## src/rtl/controlador_de_interrupcao.sv

```systemverilog
// rtl/controlador_de_interrupcao.sv - interrupt controller: I/O, external and quantum-timer sources
// Three pending bits served by fixed priority through an IDLE/REQ/SERVICE handshake.
module controlador_de_interrupcao #(
  parameter logic [15:0] QUANTUM = 16'd1000
) (
  input  logic        clk,
  input  logic        reset,
  input  logic        userMode,
  input  logic        kernelMode,
  input  logic        ioReq,
  input  logic        extReq,
  input  logic        inta,
  input  logic        clearIntr,
  input  logic [31:0] pcIn,
  output logic        intr,
  output logic [31:0] intrCode,
  output logic [31:0] intrPc,
  output logic        busy
);

  typedef enum logic [1:0] {IDLE, REQ, SERVICE} state_t;

  state_t      state;
  logic        p_io, p_ext, p_tmr;
  logic        io_prev;
  logic        run;
  logic [15:0] count;

  logic        grant;
  logic        tick;
  logic        set_io, set_ext, set_tmr;
  logic        clr_io, clr_ext, clr_tmr;
  logic [1:0]  win_code;

  always_comb begin
    grant    = (state == REQ) && inta;
    // mode pulses take precedence over the decrement in the same cycle
    tick     = (state == IDLE) && run && !userMode && !kernelMode && (count != 16'd0);
    set_io   = ioReq && !io_prev;
    set_ext  = extReq;
    set_tmr  = tick && (count == 16'd1);
    win_code = p_io ? 2'd1 : p_ext ? 2'd2 : p_tmr ? 2'd3 : 2'd0;
    clr_io   = grant && (win_code == 2'd1);
    clr_ext  = grant && (win_code == 2'd2);
    clr_tmr  = grant && (win_code == 2'd3);
  end

  always_ff @(posedge clk) begin
    if (reset) begin
      state    <= IDLE;
      intr     <= 1'b0;
      busy     <= 1'b0;
      intrCode <= 32'd0;
      intrPc   <= 32'd0;
      p_io     <= 1'b0;
      p_ext    <= 1'b0;
      p_tmr    <= 1'b0;
      io_prev  <= 1'b0;
      run      <= 1'b0;
      count    <= 16'd0;
    end else begin
      io_prev <= ioReq;
      // a new event on the grant edge outlives the clear of its bit
      p_io    <= (p_io  & ~clr_io)  | set_io;
      p_ext   <= (p_ext & ~clr_ext) | set_ext;
      p_tmr   <= (p_tmr & ~clr_tmr) | set_tmr;

      if (kernelMode) begin
        run <= 1'b0;
      end else if (userMode) begin
        count <= QUANTUM;
        run   <= 1'b1;
      end else if (grant) begin
        run <= 1'b0;
      end else if (tick) begin
        count <= count - 16'd1;
        if (count == 16'd1)
          run <= 1'b0;
      end

      case (state)
        IDLE: begin
          if (p_io || p_ext || p_tmr) begin
            state <= REQ;
            intr  <= 1'b1;
          end
        end
        REQ: begin
          if (inta) begin
            state    <= SERVICE;
            intr     <= 1'b0;
            busy     <= 1'b1;
            intrCode <= {30'd0, win_code};
            intrPc   <= pcIn;
          end
        end
        SERVICE: begin
          if (clearIntr) begin
            state    <= IDLE;
            busy     <= 1'b0;
            intrCode <= 32'd0;
          end
        end
        default: begin
          state <= IDLE;
          intr  <= 1'b0;
          busy  <= 1'b0;
        end
      endcase
    end
  end

endmodule
```

## config.mk

```make
export PLATFORM = asap7
export DESIGN_NAME = controlador_de_interrupcao
export DESIGN_NICKNAME = d
export VERILOG_FILES = /design/src/rtl/controlador_de_interrupcao.sv
export SDC_FILE = /design/constraint.sdc
export NUM_CORES = 1
export LEC_CHECK = 0
export ABC_AREA = 1
export BUFFER_PORTS_ARGS = -buffer_cell BUFx3_ASAP7_75t_R
export CORE_MARGIN = 3
export CORE_UTILIZATION = 25
export CORNER = BC
export DETAILED_ROUTE_END_ITERATION = 10
export SETUP_SLACK_MARGIN = 2.0
export SYNTH_ARGS = -nofsm -noshare
export SYNTH_HDL_FRONTEND = slang
export SYNTH_SLANG_ARGS = --single-unit
```

## constraint.sdc

```tcl
# times in ps, capacitances in fF
create_clock -name clk -period 230 [get_ports clk]
set_input_delay 11.5 -clock clk [delete_from_list [all_inputs] [get_ports clk]]
set_output_delay 11.5 -clock clk [all_outputs]
set_load 0.5 [all_outputs]
```

## Yosys cells after proc, flatten, opt, wreduce, memory -nomap -nowiden

Cells that the tools add are included.

| word-level totals | value |
|---|---|
| output and inout bits | 66 |
| input bits | 40 |
| register bits | 89 |
| word-level logic and storage cells | 86 |

| operators by class | value |
|---|---|
| bitwise gates (word level) | 12 |
| reduce and logical (&&, ||, !) cells | 29 |
| eq/ne operators | 10 |
| add/subtract/negate cells | 1 |
| muxes and demuxes | 23 |

Operators with widths:

| operator | number |
|---|---|
| 32-bit 2-to-1 mux | 2 |
| 32-bit one-hot mux with 2 select lines | 1 |
| 16-bit 2-to-1 mux | 3 |
| 16-bit by 1-bit == test with 1-bit output, second input constant | 1 |
| 16-bit nonzero test | 1 |
| 16-bit by 1-bit subtractor with 16-bit output, second input constant | 1 |
| 3-bit AND reduction | 5 |
| 2-bit 2-to-1 mux | 6 |
| 1-bit logical AND | 10 |
| 1-bit 2-to-1 mux | 8 |
| 2-bit == test, second input constant | 3 |
| 2-bit != test, second input constant | 3 |
| 1-bit NOT | 6 |
| 1-bit one-hot mux with 3 select lines | 2 |
| 2-bit one-hot mux with 3 select lines | 1 |
| 3-bit nonzero test | 2 |
| 2-bit by 1-bit == test with 1-bit output, second input constant | 2 |
| 2-bit AND reduction | 2 |
| 2-bit nonzero test | 2 |
| 1-bit AND | 3 |
| 1-bit zero test | 3 |
| 1-bit bitwise OR | 3 |
| 2-bit zero test | 1 |
| 1-bit logical OR | 2 |
| other kinds (2) | 2 |

## Depth between registers and ports, before layout

Gate-level depths: netlist (run 1).

| logic depth | value |
|---|---|
| depth after elaboration | 8 |
| depth in mapped cells | 9 |
| gate-level depth less buffers | 8 |

## Least setup slack after synthesis (run 1)

Ideal clock, no wire load.

| path | value |
|---|---|
| path kind | register to register |
| start point | register count[1] |
| end point | register count[13] |
| data required time | 215.4 ps |
| arrival time | 197.0 ps |
| cell stages (with the launch flop) | 9 |
| path buffers | 1 |
| path slack | 18.3 ps |
| path through | DFFHQNx1 > NAND2x2 > NOR2x2 > NAND2x2 > OAI21x1 > AOI21x1 > BUFx12f > AOI21x1 > NOR3x2 |

| on the way | value |
|---|---|
| word-level cells in the longest chain between the ends | 4 |

Ends and longest elaborated chain:

| what | line | source |
|---|---|---|
| start, declared | 27 | `logic [15:0] count;` |
| start signal, assigned | 76 | `count <= count - 16'd1;` |
| 16-bit by 1-bit subtractor with 16-bit output or 16-bit nonzero test (tied branches) | 76, 38 |  |
| 16-bit 2-to-1 mux or 1-bit logical AND (tied branches) | 75, 38 |  |
| 16-bit 2-to-1 mux or 2-bit nonzero test (tied branches) | - |  |
| 16-bit 2-to-1 mux or 3-bit AND reduction (tied branches) | - |  |

Several ways; a longest one is shown, not always the timed one. The select of a mux whose other input is x is not followed.
A chain may end at the register's enable or synchronous reset.

## Final worst setup path (run 1)

| path | value |
|---|---|
| start point | register count[0] |
| end point | register count[13] |

The elaborated chain is that of the path after synthesis.

==> results of run 1 <==
-- worst max-delay path: cells and delay by family, from the launching register on --
kind / cells / cell delay, ps
AO/OA/AOI/OAI: 3 / 49
buffers and inverters: 1 / 20
flip-flops: 1 / 50
AND/OR/NAND/NOR: 4 / 73
-- sequential cells by signal (all words and copies together) (netlist names) --
| name | count |
|---|---|
| busy | 1 |
| count | 16 |
| intr | 1 |
| intrCode | 2 |
| intrPc | 32 |
| io_prev | 1 |
| p_ext | 1 |
| p_io | 1 |
| p_tmr | 1 |
| run | 1 |
| state | 2 |
-- metrics by stage --
stage	setup slack, ps	instances	util (%)	cell area, um^2	total power [mW]
detailed placement	17.2	538	30.6	52.8	0.710
CTS	22.8	625	34.6	59.6	1.03
global route	12.0	629	34.8	59.9	1.06
floorplan	18.3	402	-	45.9	0.652
global placement	20.1	538	30.6	52.8	0.709
finish	18.1	629	34.8	59.9	1.02
-- cells in the final DEF (no fill, tap or decap), types with 2 or more instances in the layout --
| cell type | n |
|---|---|
| BUFx3 | 83 |
| OA21x2 | 81 |
| BUFx2 | 78 |
| INVx1 | 65 |
| DFFHQNx1 | 59 |
| TIELOx1 | 30 |
| NAND2x1 | 27 |
| NOR2x1 | 22 |
| AOI21x1 | 19 |
| OAI21x1 | 12 |
| AO21x1 | 10 |
| BUFx4 | 9 |
| AND2x2 | 7 |
| OR2x2 | 4 |
| NAND2x2 | 3 |
| NOR3x1 | 3 |
| NAND3x1 | 2 |
| AO32x1 | 2 |
| OR4x1 | 2 |
| XOR2x2 | 2 |
| BUFx4f | 2 |
| BUFx6f | 2 |
-- cell type report --
cell class | instances | area [um^2] | share of cell area [%]
inverters | 65 | 2.84 | 4.75
tie cells | 30 | 1.31 | 2.19
clock buffers | 14 | 1.53 | 2.56
well taps | 96 | 2.80 | 4.67
multi-input cells | 203 | 21.0 | 35.1
repair buffers | 161 | 13.1 | 21.9
flip-flops and latches | 59 | 17.2 | 28.7
clock inverters | 1 | 0.0729 | 0.122
-- logic make-up after synthesis --
kind of cell	after synthesis
buffers and inverters	110
AOI/OAI and AO/OA	126
and+or+nand+nor	75
xor gates and xnor gates	2
DFF	59
other	1
-- synth_stat cells --
| library cell | n | area share, % |
|---|---|---|
| OA21x2 | 81 | 19 |
| INVx1 | 65 | 6.4 |
| DFFHQNx1 | 59 | 39 |
| BUFx2 | 42 | 6.9 |
| NAND2x1 | 27 | 5.3 |
| NOR2x1 | 22 | 4.3 |
| AOI21x1 | 19 | 5.0 |
| OAI21x1 | 12 | 3.1 |
| AO21x1 | 10 | 2.0 |
| AND2x2 | 7 | 1.4 |
| OR2x2 | 4 | 0.78 |
| NAND2x2 | 3 | 0.98 |
| NOR3x1 | 3 | 1.1 |
| AO32x1 | 2 | 0.52 |
| BUFx3 | 2 | 0.39 |
| NAND3x1 | 2 | 0.72 |
| OR4x1 | 2 | 0.46 |
| XOR2x2 | 2 | 0.72 |
| AND3x1 | 1 | 0.20 |
| AND4x1 | 1 | 0.23 |
| AND4x2 | 1 | 0.26 |
| AOI211x1 | 1 | 0.39 |
| BUFx12f | 1 | 0.59 |
| NOR2x2 | 1 | 0.33 |
| NOR3x2 | 1 | 0.65 |
| OA211x2 | 1 | 0.26 |
| TIELOx1 | 1 | 0.098 |
-- final timing paths --
kind              slack (ps)          to  startpoint  depth (start not counted)
setup / recovery          18   count[13]    count[0]                          8
hold / removal             3  intrPc[16]    pcIn[16]                          4
setup reg to reg          18   count[13]    count[0]                          8
hold reg to reg           35        p_io     io_prev                          1
-- metal layers --
layer	global-route usage (%)	vias to the layer above	routed length, um
M1	-	1438	-
M2	7.36	1778	425
M3	7.56	166	538
M4	1.85	75	99
M5	2.33	0	115
M6	0	0	0
M7	0	-	0
-- power by group through the flow --
stage                     Combinational (mW)  Clock [mW]  Sequential (mW)
final                                  0.281       0.295            0.445
after global routing                   0.298       0.316            0.446
after CTS                              0.281       0.304            0.445
after detailed placement               0.253           0            0.457
after global placement                 0.252           0            0.457
after floorplan                        0.196           0            0.457
-- repair_timing --
item                      in CTS  in global routing
resized for setup              0                  0
hold buffers                  72                  4
hold endpoints to repair      52                  4
==> metrics, run 1 <==
first-pass GRT wire length 1.81 mm; min Tclk post-route 212 ps; TritonCTS Buffers 9; Comb pwr share between 20% and 30%; Distinct cells, synth 27; global route overflow 0; DR iter-0 viols between 60 and 70; Int Pwr 732 uW; Post-Route WL 1.18 mm; Detailed Place HPWL slightly above 900 um; Clk Latency, worst-skew pair 46 ps; H-Tree Level Count 3; main combinational cell family by area after synthesis compound AO/OA/AOI/OAI gates; Clock Skews 2.88 ps; CP Capture Type flop; Max FO, Critical Path 17; Sw Ratio 28.3%; final worst path period share 92.1%; final net count between 500 and 600; compound-gate portion of the synthesized area 29.8%; fill cell count 822; Simple-Gate Fraction of Synth Area ~17%; post-synthesis xor/xnor area fraction less than 1%; die area 375 um^2; worst stage delay on the critical path ~50 ps; Critical Path, Cell by Cell NAND2x2 -> NOR2x2 -> NAND2x2 -> OAI21x1 -> AOI21x1 -> BUFx6f -> AOI21x1 -> NOR3x2; CTS Buffer Depth 2; outcome completed; row count between 40 and 50; Core ar. approximately 170 um^2; syn_area_per_cell 0.120 um^2; Post-CTS Setup Inserts 0; Post-Synthesis Cell Area 44.6 um^2; share of layout cells above drive strength 1 52.0%; total global-route track usage under 10%; Final Max Tran Viols 0; fraction of the mapped netlist area in adder cells 0%; Hold WC Path Type input port to flop; worst slew pin tran 84.1 ps; number of global-route vias before repair 3448; WP data arrival 247 ps; Final Wtd Congestion 0.545; switching power 289 uW; max_cap viols 0; Synth Register Bits 59; Clock Root Buffer BUFx4; PD cells 17100 nW/um^2; Flop pwr share between 40% and 50%; io pins 106; setup TNS 0 ps; critical setup path kind flop to flop; Max stage delay cell, worst path DFFHQNx1; TritonCTS clock tree built; Peak VDD IR 2.97 mV; RSZ-0062 raised after global routing false; via/cell ratio 5.50; sequential area share after synthesis 38.5%; yosys warns 1; Initial Util 25.9%; Lkg Pwr approximately 37 nW; clk slew on worst S/H paths roughly 14 ps; FMAX 4720 MHz; die height 19.4 um; wire per inst around 1.9 um; largest net degree at the start of global routing 28; Slew HR 73.7%; Final ANT Viol Nets 0; drc violations 0; Critical Path Start Type flop; Hold Worst Slack 2.94 ps; via count about 3500; DRT Pass-1 Iters 2; Area growth syn-to-layout 34.2%; setup violators final 0; Syn Inst Count 373; Clock power frac between 20% and 30%; Inserted Diodes 0; hold violation total from the final report 0; die width 19.4 um; Port-buffer cells 75; Data required, critical path approximately 270 ps; Num Clock Sinks 59
(Power assumes the default switching activity.)
==> run 2, diff against run 1 <==
--- a/config.mk
+++ b/config.mk
@@ -11,4 +11,5 @@
 export CORE_UTILIZATION = 25
 export CORNER = BC
+export CTS_CLUSTER_DIAMETER = 8
 export DETAILED_ROUTE_END_ITERATION = 10
 export SETUP_SLACK_MARGIN = 2.0
==> constraint.sdc (replaced) <==
# times in ps, capacitances in fF
create_clock -name clk -period 230 [get_ports clk]
set_input_delay 0 -clock clk [delete_from_list [all_inputs] [get_ports clk]]
set_output_delay 0 -clock clk [all_outputs]
set_load 0.5 [all_outputs]
==> metrics, run 2 (synthesis results as in run 1) <==
via count 3482 (+0.72%); first-pass GRT wire length 1.84 mm (+1.5%); TritonCTS clock tree built; Critical Path Start Type flop; Port-buffer cells 75 (unchanged); Peak VDD IR 3.39 mV (+14%); PD cells 17600 nW/um^2 (+3.2%); TritonCTS Buffers 9 (unchanged); worst path buffer plus inverter count 2 (+1); DRT Pass-1 Iters 2 (unchanged); share of layout cells above drive strength 1 52.9% (+0.88 points); outcome completed; RR Startpoint count[0]; min Tclk post-route 217 ps (+5.03 ps); CP Capture Type flop; Final Wtd Congestion 0.537 (-1.4%); Hold Path Origin pcIn[6]; FMAX 4610 MHz (-2.3%); final worst path period share 94.3% (+2.2 points); die height 19.4 um (unchanged); Inserted Diodes 0 (unchanged); DR WL M4 100 um (+1.0%); largest reg by FF count intrPc; Final ANT Viol Nets 0 (unchanged); most frequent cells in the layout BUFx2, BUFx3, OA21x2, INVx1, DFFHQNx1; via/cell ratio 5.45 (-0.85%); worst stage delay on the critical path 50 ps (about the same); wl on M2 442 um (+4.0%); Max stage delay cell, worst path DFFHQNx1; CTS Buffer Depth 2 (unchanged); max_cap viols 0 (unchanged); clk slew on worst S/H paths 15 ps (about the same); Data required, critical path 273 ps (+7 ps); DR iter-0 viols 65 (-1.5%); die area 375 um^2 (unchanged); critical setup path kind flop to flop; Max FO, Critical Path 17 (unchanged); Post-CTS Setup Inserts 0 (unchanged); Final Max Tran Viols 0 (unchanged); H-Tree Level Count 3 (unchanged); die width 19.4 um (unchanged); row count 48 (unchanged); Detailed Place HPWL 893 um (-1.5%); Post-Route WL 1.20 mm (+1.5%); Hold WC Path Type input port to flop; number of global-route vias before repair 3590 (+4.1%); commonest non-fill, non-tap cell in the layout BUFx2; io pins 106 (unchanged); Slew HR 73.5% (-0.26 points); post_cts resized 0 (unchanged); Clock Root Buffer BUFx4; wire per inst 1.87 um (about the same); Initial Util 25.9% (unchanged); Final Power 1.07 mW (+5.0%); Area growth syn-to-layout 36.5%; Num Clock Sinks 59 (unchanged); Crit. Startpoint count[0]; hold violation total from the final report 0 (unchanged); largest registers intrPc x32, count x16; WL M3 528 um (-1.9%); global route overflow 0 (unchanged); Critical Path, Cell by Cell NAND2x2 -> NOR2x2 -> NAND2x2 -> OAI21x1 -> AOI21x1 -> BUFx6f -> OR2x2 -> AOI21x1 -> BUFx2; Clk Latency, worst-skew pair 45 ps (about the same); Lkg Pwr 37.8 nW (+2.3%); worst slew pin tran 84.9 ps (+0.838 ps); CTS Hold Bufs 88 (+22%); Clock Skews 2.50 ps (-0.381 ps); drc violations 0 (unchanged); Core ar. 172 um^2 (unchanged); fill cell count 825 (+0.36%); WP data arrival 260 ps (+12 ps); Seq. cell area 17.2 um^2 (unchanged); largest net degree at the start of global routing 28 (unchanged); final net count 580 (+1.9%); setup violators final 0 (unchanged); RSZ-0062 raised after global routing false; cell family with most CP delay simple AND/OR/NAND/NOR gates; area of the multi-input gates 21.0 um^2 (unchanged); max reg flops 32 (unchanged); total global-route track usage 3.90% (about the same); setup TNS 0 ps (unchanged)
[run 2: worst register-to-register path: stages (launching register included)]
cell	delay, ps
DFFHQNx1	50
NAND2x2	22
NOR2x2	20
NAND2x2	20
OAI21x1	17
AOI21x1	14
BUFx6f	20
OR2x2	28
AOI21x1	6
BUFx2	16
[run 2: through the flow]
stage,utilization (%),hold WS [ps],setup WS (ps),instance area (um^2),std cells
CTS,35.4,0.400,16.7,60.9,639
global placement,30.6,14.2,19.7,52.7,537
detailed placement,30.6,14.2,15.9,52.7,537
finish,35.4,2.67,13.0,60.9,639
floorplan,-,-4.74,18.3,45.9,402
global route,35.4,0.183,6.31,60.9,639
[run 2: report_power, final]
group | internal [mW] | switching (mW)
registers | 0.429 | 0.0151
clock network | 0.201 | 0.140
logic | 0.150 | 0.137
[run 2: final timing paths]
kind	end	slack (ps)	cells past startpoint
max	count[8]	13	9
min	intrPc[6]	3	5
max reg2reg	count[8]	13	9
min reg2reg	p_io	35	1
[run 2: area by class of cell]
class,count,area share [%]
clock buffer,14,3.04
inverter,65,4.67
multi-input combinational,203,34.5
sequential,59,28.2
tap,96,4.59
tie,30,2.15
timing repair buffer,172,22.8
[run 2: layer usage]
metal | track usage [%] | vias to the layer above | share of wire [%]
M7 | 0 | - | 0
M6 | 0 | 0 | 0
M5 | 2.41 | 0 | 10
M4 | 1.82 | 72 | 8.4
M3 | 7.40 | 163 | 44
M2 | 7.52 | 1788 | 37
M1 | - | 1459 | -
==> run 3, diff against run 2 <==
Settings changed: RECOVER_POWER set to 50, SETUP_SLACK_MARGIN 2.0 to 10.0.
==> metrics, run 3 (synthesis results as in run 1) <==
outcome completed; max reg flops 32 (unchanged); row count 48 (unchanged); final worst path period share 92.9% (-1.5 points); DR iter-0 viols 72 (+11%); worst stage delay on the critical path 51 ps (about the same); Final Wtd Congestion 0.537 (unchanged); RR Startpoint count[0]; die width 19.4 um (unchanged); min Tclk post-route 214 ps (-3.34 ps); commonest non-fill, non-tap cell in the layout BUFx2; Lkg Pwr 36.7 nW (-2.8%); die area 375 um^2 (unchanged); clk slew on worst S/H paths 15 ps (about the same); Detailed Place HPWL 893 um (unchanged); Inserted Diodes 0 (unchanged); final net count 580 (unchanged); Port-buffer cells 75 (unchanged); wl on M2 442 um (unchanged); Core ar. 172 um^2 (unchanged); Slew HR 73.4% (about the same); RSZ-0062 raised after global routing false; Post-Layout Cell Count 639 (unchanged); Num Clock Sinks 59 (unchanged); Final ANT Viol Nets 0 (unchanged); placed cells 537 (unchanged); WL M3 531 um (+0.57%); DRT Pass-1 Iters 2 (unchanged); WP data arrival 256 ps (-4 ps); CTS Buffer Depth 2 (unchanged); drc violations 0 (unchanged); max_cap viols 0 (unchanged); Data required, critical path 272 ps (about the same); FMAX 4680 MHz (+1.6%); total global-route track usage 3.90% (unchanged); Clock Skews 2.43 ps (-0.0732 ps); number of global-route vias before repair 3590 (unchanged); Hold Worst Slack 2.91 ps (+0.235 ps); via/cell ratio 5.44 (-0.11%); first-pass GRT wire length 1.84 mm (unchanged); Post-Route WL 1.20 mm (about the same); setup violators final 0 (unchanged); hold violation total from the final report 0 (unchanged); Critical Path Start Type flop; Initial Util 25.9% (unchanged); Max FO, Critical Path 17 (unchanged); global route overflow 0 (unchanged); Hold WC Path Type input port to flop; most frequent cells in the layout BUFx2, OA21x2, INVx1, DFFHQNx1, BUFx3; Clk Latency, worst-skew pair 45 ps (about the same); Area growth syn-to-layout 35.3%; share of layout cells above drive strength 1 53.0% (+0.18 points); largest net degree at the start of global routing 28 (unchanged); Peak VDD IR 3.38 mV (-0.23%); DR WL M4 103 um (+3.0%); critical setup path kind flop to flop; Hold Path Origin pcIn[0]; worst slew pin tran 85.0 ps (+0.156 ps); largest reg by FF count intrPc; setup TNS 0 ps (unchanged); wire per inst 1.87 um (about the same); Critical Path, Cell by Cell NAND2x2 -> NOR2x2 -> NAND2x2 -> OAI21x1 -> AOI21x1 -> BUFx6f -> OR2x2 -> AOI21x1 -> BUFx2; die height 19.4 um (unchanged); PD cells 17600 nW/um^2 (+0.22%); CP Capture Type flop; Clock Root Buffer BUFx4; io pins 106 (unchanged); largest registers intrPc x32, count x16; Final Power 1.07 mW (-0.66%); via count 3478 (-0.11%); Max stage delay cell, worst path DFFHQNx2; Final Max Tran Viols 0 (unchanged); H-Tree Level Count 3 (unchanged); TritonCTS clock tree built; Crit. Startpoint count[0]; TritonCTS Buffers 9 (unchanged)
[run 3: cell types whose count changed in the layout (fill, tap and decap cells not counted)]
cell	before	now
BUFx2	88	126
BUFx3	82	44
DFFHQNx1	59	58
DFFHQNx2	0	1
[run 3: metal layers]
layer  vias up  GRT usage, %  part of all wire, %
M7           -             0                    0
M6           0             0                    0
M5           0          2.41                   10
M4          72          1.82                  8.6
M3         169          7.40                   44
M2        1778          7.52                   37
M1        1459             -                    -
[run 3: final timing paths]
path	slack, ps	endpoint	cells past startpoint
worst max register to register	16	count[8]	9
worst max-delay path	16	count[8]	9
worst min register to register	35	p_io	1
worst min-delay path	3	intrPc[0]	5
[run 3: final cells by class]
class	instances	area, um^2
Clock buffer	14	1.85
Sequential cell	59	17.2
Multi-Input combinational cell	203	21.0
Inverter	65	2.84
Tie cell	30	1.31
Timing Repair Buffer	172	13.3
Tap cell	96	2.80
Fill cell	847	112
[run 3: timing repair]
action,in CTS,in global routing
setup endpoints to repair,0,2
setup buffers,0,0
resized for setup,0,1
endpoints found under the hold margin,55,0
hold buffers,88,0
[run 3: worst max-delay path, delay by kind of cell (launching register included)]
| family | cells | cell delay [ps] |
|---|---|---|
| and+or+nand+nor | 4 | 76 |
| AOI/OAI and AO/OA | 3 | 37 |
| buffers and inverters | 2 | 35 |
| DFF | 1 | 51 |
[run 3: per-stage QoR]
step / worst slack (ps) / cell area, um^2 / util, %
5_1_grt: 10.9 / 60.4 / 35.1
4_1_cts: 16.7 / 60.9 / 35.4
3_3_place_gp: 19.7 / 52.7 / 30.6
3_5_place_dp: 15.9 / 52.7 / 30.6
6_report: 16.4 / 60.4 / 35.1
2_1_floorplan: 18.3 / 45.9 / -
[run 3: report_power, final]
| part | internal, mW | switching [mW] | leakage, nW |
|---|---|---|---|
| sequential | 0.429 | 0.0151 | 9.67 |
| combinational | 0.143 | 0.136 | 25.5 |
| clock | 0.201 | 0.140 | 1.54 |
